`config.mk`:
```
export PLATFORM = asap7
export DESIGN_NAME = alu_wb_result_fifo_flat
export DESIGN_NICKNAME = d
export VERILOG_FILES = /design/src/rtl/alu_wb_result_fifo_pkg.sv /design/src/rtl/alu_wb_result_fifo_if.sv /design/src/rtl/alu_wb_result_fifo.sv /design/src/flat_wrapper.sv
export SDC_FILE = /design/constraint.sdc
export NUM_CORES = 1
export LEC_CHECK = 0
export BUFFER_PORTS_ARGS = -buffer_cell BUFx4_ASAP7_75t_R
export CAP_MARGIN = 5
export CORE_MARGIN = 1
export CORE_UTILIZATION = 30
export CORNER = BC
export CTS_CLUSTER_SIZE = 14
export DETAILED_ROUTE_END_ITERATION = 7
export SYNTH_ARGS = -nofsm -noshare
export SYNTH_HDL_FRONTEND = slang
export SYNTH_SLANG_ARGS = --single-unit
```
`constraint.sdc`:
```
# times in ps, capacitances in fF
create_clock -name clk -period 479 [get_ports clk]
set_input_delay 47.9 -clock clk [delete_from_list [all_inputs] [get_ports clk]]
set_output_delay 47.9 -clock clk [all_outputs]
set_load 2 [all_outputs]
```
`src/rtl/alu_wb_result_fifo_pkg.sv`:
```
// Shared types for the ALU writeback result queue.
// Carries the core-wide widths so that no block introduces its own copies.
package alu_wb_result_fifo_pkg;

   localparam int XLEN         = 32;
   localparam int LOG2_MAX_IDS = 3;
   localparam int ALU_WB_DEPTH = 4;

   typedef logic [LOG2_MAX_IDS-1:0] id_t;

   typedef struct packed {
      id_t             id;
      logic [XLEN-1:0] rd;
   } alu_wb_entry_t;

   function automatic alu_wb_entry_t make_entry(input id_t id, input logic [XLEN-1:0] rd);
      alu_wb_entry_t e;
      e.id = id;
      e.rd = rd;
      return e;
   endfunction

endpackage

```
`src/rtl/alu_wb_result_fifo_if.sv`:
```
// ALU-completion and writeback handshake seen by the result queue.
// The slave side is the queue itself; the master side is the ALU plus writeback arbiter.
interface alu_wb_result_fifo_if;
   import alu_wb_result_fifo_pkg::*;

   logic            in_done;
   id_t             in_id;
   logic [XLEN-1:0] in_rd;
   logic            issue_rdy;

   logic            wb_valid;
   id_t             wb_id;
   logic [XLEN-1:0] wb_rd;
   logic            wb_ack;

   modport slave (
      input  in_done, in_id, in_rd, wb_ack,
      output issue_rdy, wb_valid, wb_id, wb_rd
   );

   modport master (
      output in_done, in_id, in_rd, wb_ack,
      input  issue_rdy, wb_valid, wb_id, wb_rd
   );

endinterface

```
`src/rtl/alu_wb_result_fifo.sv`:
```
// In-order queue holding completed ALU results until the writeback arbiter accepts them.
// All outputs come straight from flops; nothing on in_* or wb_ack reaches them combinationally.
module alu_wb_result_fifo
   import alu_wb_result_fifo_pkg::*;
#(
   parameter  int DEPTH = ALU_WB_DEPTH,
   localparam int PTR_W = $clog2(DEPTH),
   localparam int CNT_W = PTR_W + 1
) (
   input  logic                  clk,
   input  logic                  rst,
   input  logic                  flush,
   alu_wb_result_fifo_if.slave   bus,
   output logic [CNT_W-1:0]      count,
   output logic                  overflow
);

   alu_wb_entry_t    mem [DEPTH];
   logic [PTR_W-1:0] rd_ptr;
   logic [PTR_W-1:0] wr_ptr;
   alu_wb_entry_t    head_q;
   logic             valid_q;
   logic             rdy_q;

   logic             full;
   logic             push;
   logic             pop;
   alu_wb_entry_t    in_entry;
   logic [PTR_W-1:0] rd_ptr_nxt;
   logic [PTR_W-1:0] wr_ptr_nxt;
   logic [CNT_W-1:0] count_nxt;
   alu_wb_entry_t    head_nxt;

   assign full     = (count == CNT_W'(DEPTH));
   assign push     = bus.in_done & ~full;
   assign pop      = bus.wb_ack & valid_q;
   assign in_entry = make_entry(bus.in_id, bus.in_rd);

   always_comb begin
      rd_ptr_nxt = rd_ptr;
      wr_ptr_nxt = wr_ptr;
      count_nxt  = count;
      head_nxt   = head_q;
      if (flush) begin
         rd_ptr_nxt = '0;
         wr_ptr_nxt = '0;
         count_nxt  = '0;
      end else begin
         if (push) wr_ptr_nxt = wr_ptr + PTR_W'(1);
         if (pop)  rd_ptr_nxt = rd_ptr + PTR_W'(1);
         count_nxt = count + CNT_W'(push) - CNT_W'(pop);
      end
      // Next head is either the slot being written this edge or one already stored.
      if (push && !flush && (wr_ptr == rd_ptr_nxt)) begin
         head_nxt = in_entry;
      end else begin
         head_nxt = mem[rd_ptr_nxt];
      end
   end

   always_ff @(posedge clk) begin
      if (rst) begin
         for (int i = 0; i < DEPTH; i++) mem[i] <= '0;
         rd_ptr   <= '0;
         wr_ptr   <= '0;
         count    <= '0;
         head_q   <= '0;
         valid_q  <= 1'b0;
         rdy_q    <= 1'b1;
         overflow <= 1'b0;
      end else begin
         if (push && !flush) mem[wr_ptr] <= in_entry;
         rd_ptr  <= rd_ptr_nxt;
         wr_ptr  <= wr_ptr_nxt;
         count   <= count_nxt;
         head_q  <= head_nxt;
         valid_q <= (count_nxt != '0);
         rdy_q   <= (count_nxt != CNT_W'(DEPTH));
         // A full-queue push is a protocol violation even if a flush lands on the same edge.
         if (bus.in_done && full) overflow <= 1'b1;
      end
   end

   assign bus.wb_valid  = valid_q;
   assign bus.wb_id     = head_q.id;
   assign bus.wb_rd     = head_q.rd;
   assign bus.issue_rdy = rdy_q;

   a_count_bound: assert property (@(posedge clk) disable iff (rst)
      count <= CNT_W'(DEPTH));

   a_push_full_flags: assert property (@(posedge clk) disable iff (rst)
      (bus.in_done && full) |=> overflow);

   a_head_stable: assert property (@(posedge clk) disable iff (rst)
      (valid_q && !bus.wb_ack && !flush) |=>
         (valid_q && $stable(head_q.id) && $stable(head_q.rd)));

endmodule
```
`src/flat_wrapper.sv`:
```
// flat-port wrapper written by rule: the top's interface ports become plain ports
module alu_wb_result_fifo_flat import alu_wb_result_fifo_pkg::*;
#(
   parameter  int DEPTH = ALU_WB_DEPTH,
   localparam int PTR_W = $clog2(DEPTH),
   localparam int CNT_W = PTR_W + 1
)
  (clk, rst, flush, count, overflow, bus_in_done, bus_in_id, bus_in_rd, bus_wb_ack, bus_issue_rdy, bus_wb_valid, bus_wb_id, bus_wb_rd);
  alu_wb_result_fifo_if bus_i ();
  input  logic clk;
  input  logic rst;
  input  logic flush;
  output logic [CNT_W-1:0] count;
  output logic overflow;
  input wire logic [$bits(bus_i.in_done)-1:0] bus_in_done;
  input wire logic [$bits(bus_i.in_id)-1:0] bus_in_id;
  input wire logic [$bits(bus_i.in_rd)-1:0] bus_in_rd;
  input wire logic [$bits(bus_i.wb_ack)-1:0] bus_wb_ack;
  output wire logic [$bits(bus_i.issue_rdy)-1:0] bus_issue_rdy;
  output wire logic [$bits(bus_i.wb_valid)-1:0] bus_wb_valid;
  output wire logic [$bits(bus_i.wb_id)-1:0] bus_wb_id;
  output wire logic [$bits(bus_i.wb_rd)-1:0] bus_wb_rd;
  assign bus_i.in_done = bus_in_done;
  assign bus_i.in_id = bus_in_id;
  assign bus_i.in_rd = bus_in_rd;
  assign bus_i.wb_ack = bus_wb_ack;
  assign bus_issue_rdy = bus_i.issue_rdy;
  assign bus_wb_valid = bus_i.wb_valid;
  assign bus_wb_id = bus_i.wb_id;
  assign bus_wb_rd = bus_i.wb_rd;
  alu_wb_result_fifo #(.DEPTH(DEPTH)) u_core (.clk(clk), .rst(rst), .flush(flush), .bus(bus_i), .count(count), .overflow(overflow));
endmodule
```
`asap7_excerpts/config.mk`:
```
# Some lines of asap7/config.mk
# The design's config.mk overrides what is set with ?=.
export DONT_USE_CELLS          = *x1p*_ASAP7* *xp*_ASAP7*
export DONT_USE_CELLS          += SDF* ICG*
export PLACE_DENSITY ?= 0.60
export MIN_ROUTING_LAYER       ?= M2
export MIN_CLK_ROUTING_LAYER   ?= M4
export MAX_ROUTING_LAYER       ?= M7
```
`asap7_excerpts/tech.lef`:
```
# Some lines of asap7/lef/asap7_tech_1x_201209.lef
LAYER M1
  TYPE ROUTING ;
  DIRECTION VERTICAL ;
  PITCH 0.036 ;
  WIDTH 0.018 ;
END M1
LAYER M2
  TYPE ROUTING ;
  DIRECTION HORIZONTAL ;
  WIDTH 0.018 ;
  PITCH 0.045 0.036 ;
END M2
LAYER M3
  TYPE ROUTING ;
  DIRECTION VERTICAL ;
  PITCH 0.036 ;
  WIDTH 0.018 ;
END M3
LAYER M4
  TYPE ROUTING ;
  DIRECTION HORIZONTAL ;
  PITCH 0.048 ;
  WIDTH 0.024 ;
END M4
LAYER M5
  TYPE ROUTING ;
  DIRECTION VERTICAL ;
  PITCH 0.048 ;
  WIDTH 0.024 ;
END M5
LAYER M6
  TYPE ROUTING ;
  DIRECTION HORIZONTAL ;
  PITCH 0.064 ;
  WIDTH 0.032 ;
END M6
LAYER M7
  TYPE ROUTING ;
  DIRECTION VERTICAL ;
  PITCH 0.064 ;
  WIDTH 0.032 ;
  TYPE ROUTING ;
  DIRECTION VERTICAL ;
END M7
# Some lines of asap7/lef/asap7sc7p5t_28_R_1x_220121a.lef
SITE asap7sc7p5t
  CLASS CORE ;
  SIZE 0.054 BY 0.270 ;
END asap7sc7p5t
```
`asap7_excerpts/setRC.tcl`:
```
# Some lines of asap7/setRC.tcl
# kohm/um and fF/um, for estimates until the routed wires are extracted.
set_layer_rc -layer M2 -resistance 4.62311E-02 -capacitance 1.84542E-01
set_layer_rc -layer M3 -resistance 3.63251E-02 -capacitance 1.53955E-01
set_layer_rc -layer M4 -resistance 2.03083E-02 -capacitance 1.89434E-01
set_layer_rc -layer M5 -resistance 1.93005E-02 -capacitance 1.71593E-01
set_layer_rc -layer M6 -resistance 1.18619E-02 -capacitance 1.76146E-01
set_layer_rc -layer M7 -resistance 1.25311E-02 -capacitance 1.47030E-01
set_wire_rc -signal -resistance 3.23151E-02 -capacitance 1.73323E-01
set_wire_rc -clock -resistance 5.13971E-02 -capacitance 1.44549E-01
```
`asap7_excerpts/cells.lib`:
```
/* Parts of the Liberty data used for synthesis and timing (excerpt, values as in the source).
   Cells: for some kinds of gate, the type with the most instances after synthesis (run 1). It also
   covers part of the worst setup path after synthesis (run 1). Delay tables are given for some arcs
   of that path, cut to the rows and columns near its slews and loads. Of an arc's conditions, only
   those that set its delay on the path are kept. All files have the units and conditions of the
   first. Other cells, attributes and tables are omitted. */
/* asap7/lib/NLDM/asap7sc7p5t_INVBUF_RVT_FF_nldm_220122.lib.gz */
library (asap7sc7p5t_INVBUF_RVT_FF_nldm_211120) {
  delay_model : table_lookup;
  capacitive_load_unit (1,ff);
  leakage_power_unit : "1pW";
  time_unit : "1ps";
  voltage_unit : "1V";
  nom_temperature : 0;
  nom_voltage : 0.77;
  operating_conditions (PVT_0P77V_0C) {
    process : 1;
    temperature : 0;
    voltage : 0.77;
  }
  lu_table_template (delay_template_7x7_x1) {
    variable_1 : input_net_transition;
    variable_2 : total_output_net_capacitance;
  }
  cell (BUFx2_ASAP7_75t_R) {
    area : 0.0729;
    leakage_power () {
      value : 86.9786;
    }
    pin (Y) {
      direction : output;
      function : "A";
      max_capacitance : 92.16;
    }
    pin (A) {
      direction : input;
      capacitance : 0.577042;
      rise_capacitance : 0.577042;
      fall_capacitance : 0.576706;
    }
  }
  cell (INVx1_ASAP7_75t_R) {
    area : 0.04374;
    pin (Y) {
      direction : output;
      function : "!A";
      max_capacitance : 46.08;
      timing () {
        related_pin : "A";
        timing_sense : negative_unate;
        timing_type : combinational;
        cell_rise (delay_template_7x7_x1) {
          index_1 ("5, 10");
          index_2 ("0.72, 1.44");
          values ( \
            "5.14806, 7.10554", \
            "6.61307, 8.77241" \
          );
        }
      }
    }
    pin (A) {
      direction : input;
      capacitance : 0.683716;
      rise_capacitance : 0.683678;
      fall_capacitance : 0.683716;
    }
  }
}
/* asap7/lib/NLDM/asap7sc7p5t_OA_RVT_FF_nldm_211120.lib.gz */
library (asap7sc7p5t_OA_RVT_FF_nldm_211120) {
  cell (OA21x2_ASAP7_75t_R) {
    area : 0.10206;
    leakage_power () {
      value : 118.393;
    }
    pin (Y) {
      direction : output;
      function : "(A1 * B) + (A2 * B)";
      max_capacitance : 92.16;
    }
    pin (A1) {
      direction : input;
      capacitance : 0.618357;
      rise_capacitance : 0.61012;
      fall_capacitance : 0.618357;
    }
    pin (A2) {
      direction : input;
      capacitance : 0.64849;
      rise_capacitance : 0.64849;
      fall_capacitance : 0.648421;
    }
    pin (B) {
      direction : input;
      capacitance : 0.636321;
      rise_capacitance : 0.636321;
      fall_capacitance : 0.629252;
    }
  }
}
/* asap7/lib/NLDM/asap7sc7p5t_SIMPLE_RVT_FF_nldm_211120.lib.gz */
library (asap7sc7p5t_SIMPLE_RVT_FF_nldm_250407) {
  lu_table_template (delay_template_7x7) {
    variable_1 : input_net_transition;
    variable_2 : total_output_net_capacitance;
  }
  cell (AND2x2_ASAP7_75t_R) {
    area : 0.08748;
    pin (Y) {
      direction : output;
      function : "(A * B)";
      max_capacitance : 92.16;
      timing () {
        related_pin : "A";
        timing_sense : positive_unate;
        timing_type : combinational;
        cell_rise (delay_template_7x7) {
          index_1 ("10, 20, 40");
          index_2 ("1.44, 2.88");
          values ( \
            "15.6383, 18.1461", \
            "17.3846, 19.9057", \
            "19.8962, 22.4671" \
          );
        }
      }
    }
    pin (A) {
      direction : input;
      capacitance : 0.565527;
      rise_capacitance : 0.565527;
      fall_capacitance : 0.554236;
    }
    pin (B) {
      direction : input;
      capacitance : 0.577011;
      rise_capacitance : 0.576139;
      fall_capacitance : 0.577011;
    }
  }
  cell (AND4x1_ASAP7_75t_R) {
    area : 0.10206;
    cell_leakage_power : 60.849;
    leakage_power () {
      value : 60.849;
    }
    pin (Y) {
      direction : output;
      function : "(A * B * C * D)";
      max_capacitance : 46.08;
    }
    pin (A) {
      direction : input;
      capacitance : 0.65759;
      rise_capacitance : 0.656388;
      fall_capacitance : 0.65759;
    }
    pin (B) {
      direction : input;
      capacitance : 0.613859;
      rise_capacitance : 0.613859;
      fall_capacitance : 0.603316;
    }
    pin (C) {
      direction : input;
      capacitance : 0.612111;
      rise_capacitance : 0.612111;
      fall_capacitance : 0.600632;
    }
    pin (D) {
      direction : input;
      capacitance : 0.630056;
      rise_capacitance : 0.630056;
      fall_capacitance : 0.617848;
    }
  }
  cell (FAx1_ASAP7_75t_R) {
    area : 0.20412;
    pin (CON) {
      direction : output;
      function : "(!A * !B) + (!A * !CI) + (!B * !CI)";
      max_capacitance : 46.08;
      timing () {
        related_pin : "CI";
        timing_sense : negative_unate;
        timing_type : combinational;
        when : "(A * !B)";
        cell_fall (delay_template_7x7) {
          index_1 ("10, 20");
          index_2 ("0.72, 1.44, 2.88");
          values ( \
            "12.4386, 15.5025, 21.48", \
            "15.3452, 18.5059, 24.4997" \
          );
        }
      }
    }
    pin (SN) {
      direction : output;
      function : "(A * B * !CI) + (A * !B * CI) + (!A * B * CI) + (!A * !B * !CI)";
      max_capacitance : 46.08;
    }
    pin (A) {
      direction : input;
      capacitance : 2.04328;
      rise_capacitance : 2.04328;
      fall_capacitance : 2.0414;
    }
    pin (B) {
      direction : input;
      capacitance : 2.24198;
      rise_capacitance : 2.23871;
      fall_capacitance : 2.24198;
    }
    pin (CI) {
      direction : input;
      capacitance : 1.65129;
      rise_capacitance : 1.64904;
      fall_capacitance : 1.65129;
    }
  }
  cell (NAND2x1_ASAP7_75t_R) {
    area : 0.08748;
    pin (Y) {
      direction : output;
      function : "(!A) + (!B)";
      max_capacitance : 46.08;
      timing () {
        related_pin : "B";
        timing_sense : negative_unate;
        timing_type : combinational;
        cell_rise (delay_template_7x7) {
          index_1 ("5, 10, 20");
          index_2 ("1.44, 2.88");
          values ( \
            "8.31209, 12.2772", \
            "9.91639, 13.8902", \
            "12.84, 17.2648" \
          );
        }
      }
    }
    pin (A) {
      direction : input;
      capacitance : 1.07898;
      rise_capacitance : 1.07898;
      fall_capacitance : 1.04531;
    }
    pin (B) {
      direction : input;
      capacitance : 1.08055;
      rise_capacitance : 1.07894;
      fall_capacitance : 1.08055;
    }
  }
  cell (OR3x1_ASAP7_75t_R) {
    area : 0.08748;
    pin (Y) {
      direction : output;
      function : "(A) + (B) + (C)";
      max_capacitance : 46.08;
      timing () {
        related_pin : "B";
        timing_sense : positive_unate;
        timing_type : combinational;
        cell_rise (delay_template_7x7) {
          index_1 ("5, 10");
          index_2 ("0.72, 1.44");
          values ( \
            "10.465, 12.5457", \
            "11.9354, 14.0183" \
          );
        }
      }
    }
    pin (A) {
      direction : input;
      capacitance : 0.653695;
      rise_capacitance : 0.653695;
      fall_capacitance : 0.652467;
    }
    pin (B) {
      direction : input;
      capacitance : 0.613187;
      rise_capacitance : 0.60146;
      fall_capacitance : 0.613187;
    }
    pin (C) {
      direction : input;
      capacitance : 0.646268;
      rise_capacitance : 0.633163;
      fall_capacitance : 0.646268;
    }
  }
  cell (XNOR2x2_ASAP7_75t_R) {
    area : 0.16038;
    pin (Y) {
      direction : output;
      function : "(A * B) + (!A * !B)";
      max_capacitance : 92.16;
      timing () {
        related_pin : "B";
        timing_sense : negative_unate;
        timing_type : combinational;
        when : "!A";
        cell_fall (delay_template_7x7) {
          index_1 ("5, 10");
          index_2 ("1.44, 2.88");
          values ( \
            "24.56, 27.1547", \
            "25.7601, 28.3497" \
          );
        }
      }
    }
    pin (A) {
      direction : input;
      capacitance : 1.08224;
      rise_capacitance : 1.07583;
      fall_capacitance : 1.08224;
    }
    pin (B) {
      direction : input;
      capacitance : 1.01434;
      rise_capacitance : 1.01434;
      fall_capacitance : 0.918217;
    }
  }
}
/* asap7/lib/NLDM/asap7sc7p5t_SEQ_RVT_FF_nldm_220123.lib */
library (asap7sc7p5t_SEQ_RVT_FF_nldm_220123) {
  lu_table_template (delay_template_7x7) {
    variable_1 : input_net_transition;
    variable_2 : total_output_net_capacitance;
  }
  cell (DFFHQNx1_ASAP7_75t_R) {
    area : 0.2916;
    leakage_power () {
      value : 150.698;
    }
    pin (QN) {
      direction : output;
      function : "IQN";
      max_capacitance : 46.08;
      timing () {
        related_pin : "CLK";
        timing_sense : non_unate;
        timing_type : rising_edge;
        cell_fall (delay_template_7x7) {
          index_1 ("5, 10");
          index_2 ("2.88, 5.76, 11.52");
          values ( \
            "41.5655, 50.4255, 65.2031", \
            "43.095, 51.954, 66.7169" \
          );
        }
      }
    }
    pin (CLK) {
      direction : input;
      capacitance : 0.52201;
      rise_capacitance : 0.517449;
      fall_capacitance : 0.52201;
    }
    pin (D) {
      direction : input;
      capacitance : 0.62135;
      rise_capacitance : 0.62135;
      fall_capacitance : 0.619256;
    }
    ff (IQN,IQNN) {
      clocked_on : "CLK";
      next_state : "!D";
    }
  }
}
```
Use of the excerpt's cells after synthesis (run 1)
instances and area
  cell type                      number  total area (um^2)
  DFFHQNx1                       185     53.946
  OA21x2                         109     11.125
  BUFx2                          81      5.905
  AND4x1                         70      7.144
  INVx1                          49      2.143
  AND2x2                         44      3.849
  OR3x1                          42      3.674
  NAND2x1                        5       0.437
  XNOR2x2                        4       0.642
  FAx1                           1       0.204
  types not in the excerpt (23)  362     41.378
  total                          952     130.447

Worst setup path after synthesis (run 1), arc by arc
Ideal clock, no wire load.

start of the path
  path kind = register to register
  clock arrival at the launching flip-flop = 0.0 ps

arc by arc
  cell type  timing arc  edges         input transition (ps)  fanout  load (fF)  cell delay (ps)
  DFFHQNx1   CLK to QN   rise to fall  0.0                    5       4.86       46.1
  INVx3      A to Y      fall to rise  34.0                   7       6.37       16.8
  AND2x2     A to Y      rise to rise  20.8                   1       1.01       16.7
  XNOR2x2    B to Y      rise to fall  7.5                    2       2.16       26.4
  NAND2x1    B to Y      fall to rise  10.7                   1       1.65       10.7
  FAx1       CI to CON   rise to fall  16.7                   1       0.92       15.3
  XNOR2x2    B to Y      fall to rise  23.1                   1       1.01       24.3
  XNOR2x2    B to Y      rise to fall  8.1                    1       0.58       23.8
  AND2x2     B to Y      fall to fall  6.9                    3       1.94       15.3
  INVx1      A to Y      fall to rise  8.5                    1       0.60       5.8
  OR3x1      B to Y      rise to rise  6.6                    1       0.62       10.6

at the end point
  arrival = 212.0 ps
  required time = 463.9 ps
  slack = 251.9 ps

==> results of run 1 <==
==> metal layers <==
| layer | track usage | routed length [um] | vias up |
|---|---|---|---|
| M7 | 0 | 0 | - |
| M6 | 0 | 0 | 0 |
| M5 | 0.0157 | 66 | 0 |
| M4 | 0.0192 | 184 | 67 |
| M3 | 0.128 | 1380 | 393 |
| M2 | 0.161 | 1270 | 5030 |
| M1 | - | - | 3417 |
==> power by group through the flow <==
stage | clock network, uW | registers (uW) | logic, uW
floorplan | 0 | 674 | 167
global placement | 0 | 678 | 213
detailed placement | 0 | 678 | 214
CTS | 533 | 659 | 214
global route | 550 | 660 | 224
finish | 526 | 659 | 214
==> cell families after synthesis <==
logic type               synth area share
AO/OA/AOI/OAI                       0.349
AND/OR/NAND/NOR                     0.152
flip-flops                          0.414
buffers and inverters              0.0779
XOR/XNOR                          0.00615
adder cells (fa/ha/maj)           0.00156
==> final cells by class <==
| class | instances | area (um^2) | share of cell area |
|---|---|---|---|
| multi-input combinational | 617 | 66.4 | 0.467 |
| inverter | 51 | 2.29 | 0.0161 |
| clock buffer | 25 | 5.00 | 0.0351 |
| timing repair buffer | 93 | 9.65 | 0.0678 |
| tap | 152 | 4.43 | 0.0311 |
| clock inverter | 6 | 0.583 | 0.00410 |
| sequential | 185 | 53.9 | 0.379 |
==> through the flow <==
stage                     setup slack, ps  area, um^2  utilization  hold slack, ps  power [uW]
after detailed placement              108         137        0.321            35.7         892
after floorplan                       252         130            -            34.3         841
after global placement                110         137        0.321            35.5         891
after global routing                  125         142        0.334           0.532        1430
final                                 139         142        0.334            4.89        1400
after CTS                             142         142        0.334            1.81        1410
==> worst register-to-register path: cells and delay by family (launching register included) <==
| family | cells | stage delay (ps) |
|---|---|---|
| simple gates | 3 | 113 |
| compound gates | 3 | 137 |
| buf+inv | 1 | 39 |
| flops | 1 | 48 |
==> how the worst max path moves through the flow <==
stage	slack (ps)	endpoint
after floorplan	252	u_core.bus.issue_rdy
after global placement	110	u_core.bus.wb_rd[10]
after detailed placement	108	u_core.bus.wb_rd[7]
after CTS	142	u_core.bus.wb_rd[19]
after global routing	125	u_core.bus.wb_rd[7]
final	139	u_core.bus.wb_rd[19]
==> flip-flops by register name (all words and copies together), names as in the netlist <==
register	count
u_core.mem	140
u_core.bus.wb_rd	32
u_core.bus.wb_id	3
u_core.count	3
u_core.rd_ptr	2
u_core.wr_ptr	2
u_core.bus.issue_rdy	1
u_core.bus.wb_valid	1
u_core.overflow	1
==> layout by cell type (no fill, tap or decap), drive strengths merged <==
cell	n
BUF	118
NAND2	5
AND3	10
OR3	42
AO221	1
OAI21	108
OR4	3
XNOR2	4
AND2	44
INV	57
OR2	2
AOI21	36
AOI211	35
AO31	2
OA211	34
AO211	1
OA31	2
AO21	70
OA21	109
AO22	1
DFFHQN	185
FA	1
XOR2	1
NOR2	35
AND5	1
AND4	70
==> impl_metrics.tcl, run 1 <==
set metrics [dict create \
    status "completed" \
    cts_hold_buf 0 \
    yosys_register_bits 185 \
    min_path_type "in2reg" \
    nets 1006 \
    crit_chain "NAND2x1 > OA211x2 > AND2x2 > AO221x1 > BUFx3 > NOR2x2 > OA211x2" \
    coreArea_um2 427 \
    swShare 0.254 \
    syn_inst 952 \
    numCtsBuffers 17 \
    synth_nets 993 \
    grt_max_degree 109 \
    max-vdd-ir-drop_v 0.00334 \
    synthTopCellsByCount "DFFHQNx1, OA21x2, OAI21x1" \
    hold_viol_final 0 \
    post-synth-top-area-cell "DFFHQNx1" \
    p_switching_uw 355 \
    startpoint "u_core.count[0]" \
    dr.pass1.iters 6 \
    h-tree-depth 4 \
    synth_area_per_cell_um2 0.137 \
    holdPathEnd "u_core.mem[2][19]" \
    min-delay-start "bus_in_rd[19]" \
    required_ps 540 \
    areaGrowthSynthToFinish_pct 9.11 \
    synth.distinct_cells 33 \
    remaining_drc_errors 0 \
    yosysSeqAreaShare 0.414 \
    cts_max_path_buffers 2 \
    max-slew-margin-rel 0.00520 \
    die-area_um2 522 \
    clock-sinks 185 \
    final_cells 1129 \
    drt-total-wl_mm 2.90 \
    power.internal_uw 1040 \
    period_share 0.709 \
    power_frac_comb 0.153 \
    cts_setup_buffers 0 \
    setup_viol 0 \
    gp_congestion 0.538 \
    yosysMostFrequentCell "DFFHQNx1" \
    cts.root.buffer_cell "BUFx4" \
    clk_pin_slew_ps 14 \
    cts_tree "done" \
    critical_path.max_fanout 38 \
    io_pins 81 \
    endpoint_kind "register" \
    drv_slew 0 \
    cp_slowest_cell "OA211x2" \
    finalCriticalPeriod_ps 340 \
    cpPeakStageDelay_ps 65 \
    async_flop_share 0 \
    dp_hpwl_mm 1.68 \
    ys.flop_type "DFFHQNx1" \
    crit_family "compound AO/OA/AOI/OAI gates" \
    die_h_um 22.9 \
    fin_skew_ps 4.23 \
    path_common_cell "OA211x2" \
    synth_area_um2 130 \
    whs_path_depth 2 \
    cellPowerDensity_nw_per_um2 9820 \
    insertion_delay_ps 64 \
    crit_buf_inv 1 \
    crit_type "reg2reg" \
    drtIter0Drc 143 \
    yosys_warnings 1 \
    p_clk_frac 0.376 \
    fin_tns_setup_ps 0 \
    wl_per_cell_um 2.57 \
    num_vias 8907 \
    grt_overflow 0 \
    yosys.area.top_type_share 0.414 \
    cts_resized 0 \
    fillCellCount 1939 \
    dp.cells 1098 \
    startpoint_type "register" \
    worstPathArrival_ps 400 \
    rsz0062_at_grt "no" \
    routed_via_density 7.89 \
    r2r-start "u_core.count[0]" \
    crit_cells 7 \
    start_util 0.306 \
    layout-drive-gt1-share 0.344 \
    track_usage 0.0664 \
    portBuffers 80 \
    synth_area_leaders "DFFHQNx1, OAI21x1, OA21x2" \
    rows 76 \
    maxCapViolations 0 \
    reg2reg_depth 7 \
    seqPwrFrac 0.471 \
    leakage_uw 0.0901 \
    drtAntennaViolNets 0 \
    rr_endpoint "u_core.bus.wb_rd[19]" \
    grt_pass1_vias 8003 \
    fmax_ghz 2.94 \
    reg2reg_slack_ps 139 \
    die_w_um 22.9 \
    worst_pin_slew_ps 318 \
    diodes 0 \
    grt_pass1_wl_mm 4.42 \
]
No activity file was read; power rests on OpenSTA's default activity.
==> run 2: changes to the inputs <==
==> constraint.sdc (replaced) <==
# times in ps, capacitances in fF
create_clock -name clk -period 346 [get_ports clk]
set_input_delay 34.6 -clock clk [delete_from_list [all_inputs] [get_ports clk]]
set_output_delay 34.6 -clock clk [all_outputs]
set_load 2 [all_outputs]
==> run 2 against run 1 <==
Setup slack worse by 89 ps. Design area grew 3.2%. Clock skew is 1.2 ps higher. Power increased by 42%. Cell count is 4.7% higher. Global-route usage is 0.21 points higher. Sequential power up 38%. Combinational power grew 43%. The flow now finishes with violations (max-slew violations). Critical path type is now in2reg. Count of clock-buffer cells in the layout is 2 higher. Largest power group unchanged.
==> impl_metrics.tcl, run 2 (same netlist as run 1, synthesis figures left out) <==
set metrics [dict create \
    status "finished, violations left" \
    violations "max-slew violations" \
    fin_skew_ps 5.42 \
    dr.pass1.iters 3 \
    min_path_type "in2reg" \
    num_vias 9092 \
    drv_slew 66 \
    numCtsBuffers 17 \
    io_pins 81 \
    start_util 0.306 \
    cts_tree "done" \
    final_cell_mix "DFFHQNx1, OA21x2, OAI21x1" \
    grt_overflow 0 \
    areaGrowthSynthToFinish_pct 12.6 \
    critical_path.max_fanout 107 \
    startpoint_type "input pin" \
    grt_max_degree 108 \
    endpoint_kind "register" \
    drtAntennaViolNets 0 \
    fin_tns_setup_ps 0 \
    regMostFlops "u_core.mem" \
    drt-total-wl_mm 2.93 \
    fillCellCount 1952 \
    finalCriticalPeriod_ps 295 \
    track_usage 0.0685 \
    grt_pass1_wl_mm 4.61 \
    wl_per_cell_um 2.48 \
    cpPeakStageDelay_ps 87 \
    routed_via_density 7.69 \
    max-slew-margin-rel -0.544 \
    die_h_um 22.9 \
    leakage_uw 0.0941 \
    crit_type "in2reg" \
    grt_pass1_vias 8503 \
    coreArea_um2 427 \
    rows 76 \
    clk_pin_slew_ps 16 \
    period_share 0.854 \
    drtIter0Drc 183 \
    die-area_um2 522 \
    maxCapViolations 0 \
    rsz0062_at_grt "no" \
    final_util 0.344 \
    worst_pin_slew_ps 494 \
    dp_hpwl_mm 1.80 \
    cellPowerDensity_nw_per_um2 13500 \
    max-vdd-ir-drop_v 0.00445 \
    insertion_delay_ps 66 \
    crit_buf_inv 3 \
    die_w_um 22.9 \
    cts_setup_buffers 0 \
    cp_slowest_cell "OR4x1" \
    hold_viol_final 0 \
    cts.root.buffer_cell "BUFx4" \
    crit_chain "BUFx2 > BUFx4 > BUFx6f > OR4x1 > OAI21x1" \
    worstPathArrival_ps 342 \
    fmax_ghz 3.38 \
    gp_congestion 0.550 \
    cts_max_path_buffers 2 \
    largest_reg_flops 140 \
    clock-sinks 185 \
    nets 1058 \
    required_ps 393 \
    portBuffers 80 \
    layout_commonest_cell "DFFHQNx1" \
    crit_family "simple AND/OR/NAND/NOR gates" \
    setup_viol 0 \
    h-tree-depth 4 \
    layout-drive-gt1-share 0.378 \
    remaining_drc_errors 0 \
    diodes 0 \
]
-- run 2: final timing paths --
| path | startpoint | end | slack, ps | depth (start not counted) |
|---|---|---|---|---|
| setup / recovery | rst | u_core.bus.wb_id[2] | 51 | 5 |
| hold / removal | bus_in_rd[13] | u_core.mem[0][13] | 3 | 3 |
| setup reg to reg | u_core.count[0] | u_core.bus.wb_rd[10] | 75 | 7 |
| hold reg to reg | u_core.mem[3][34] | u_core.mem[3][34] | 36 | 1 |
-- run 2: stage by stage --
step	setup WS [ps]	hold WS [ps]	cells	total power [uW]	instance area (um^2)
6_report	50.6	2.78	1182	1990	147
5_1_grt	65.9	0.112	1182	2040	147
4_1_cts	76.7	0.288	1174	2000	146
3_5_place_dp	51.6	35.8	1106	1230	138
3_3_place_gp	55.9	35.8	1106	1230	138
2_1_floorplan	119	34.3	952	1160	130
-- run 2: power breakdown --
group          leakage (uW)  switching (uW)  internal (uW)  total (uW)
Combinational        0.0582             148            158         306
Clock               0.00565             315            458         773
Sequential           0.0302            34.8            877         911
Total                0.0941             498           1490        1990
-- run 2: final cells by class --
class	count	area, um^2	share of cell area
sequential	185	53.9	0.367
tap	152	4.43	0.0302
multi-input combinational	617	66.4	0.452
inverter	51	2.29	0.0156
timing repair buffer	145	13.8	0.0939
clock buffer	27	5.55	0.0378
clock inverter	5	0.467	0.00318
-- run 2: worst min-delay path: cells and delay by family --
family | cells | cell delay [ps]
AO/OA/AOI/OAI | 1 | 16
buffers and inverters | 2 | 29
-- run 2: per-layer routing --
metal / vias to the layer above / wire (um) / global-route usage
M1: 3522 / - / -
M2: 5129 / 1290 / 0.167
M3: 380 / 1400 / 0.135
M4: 61 / 174 / 0.0155
M5: 0 / 58 / 0.0156
M6: 0 / 0 / 0
M7: - / 0 / 0
-- run 2: repair_timing --
action	4_1_cts	5_1_grt
endpoints found under the hold margin	110	16
hold buffers	36	8
gates resized for setup	0	0
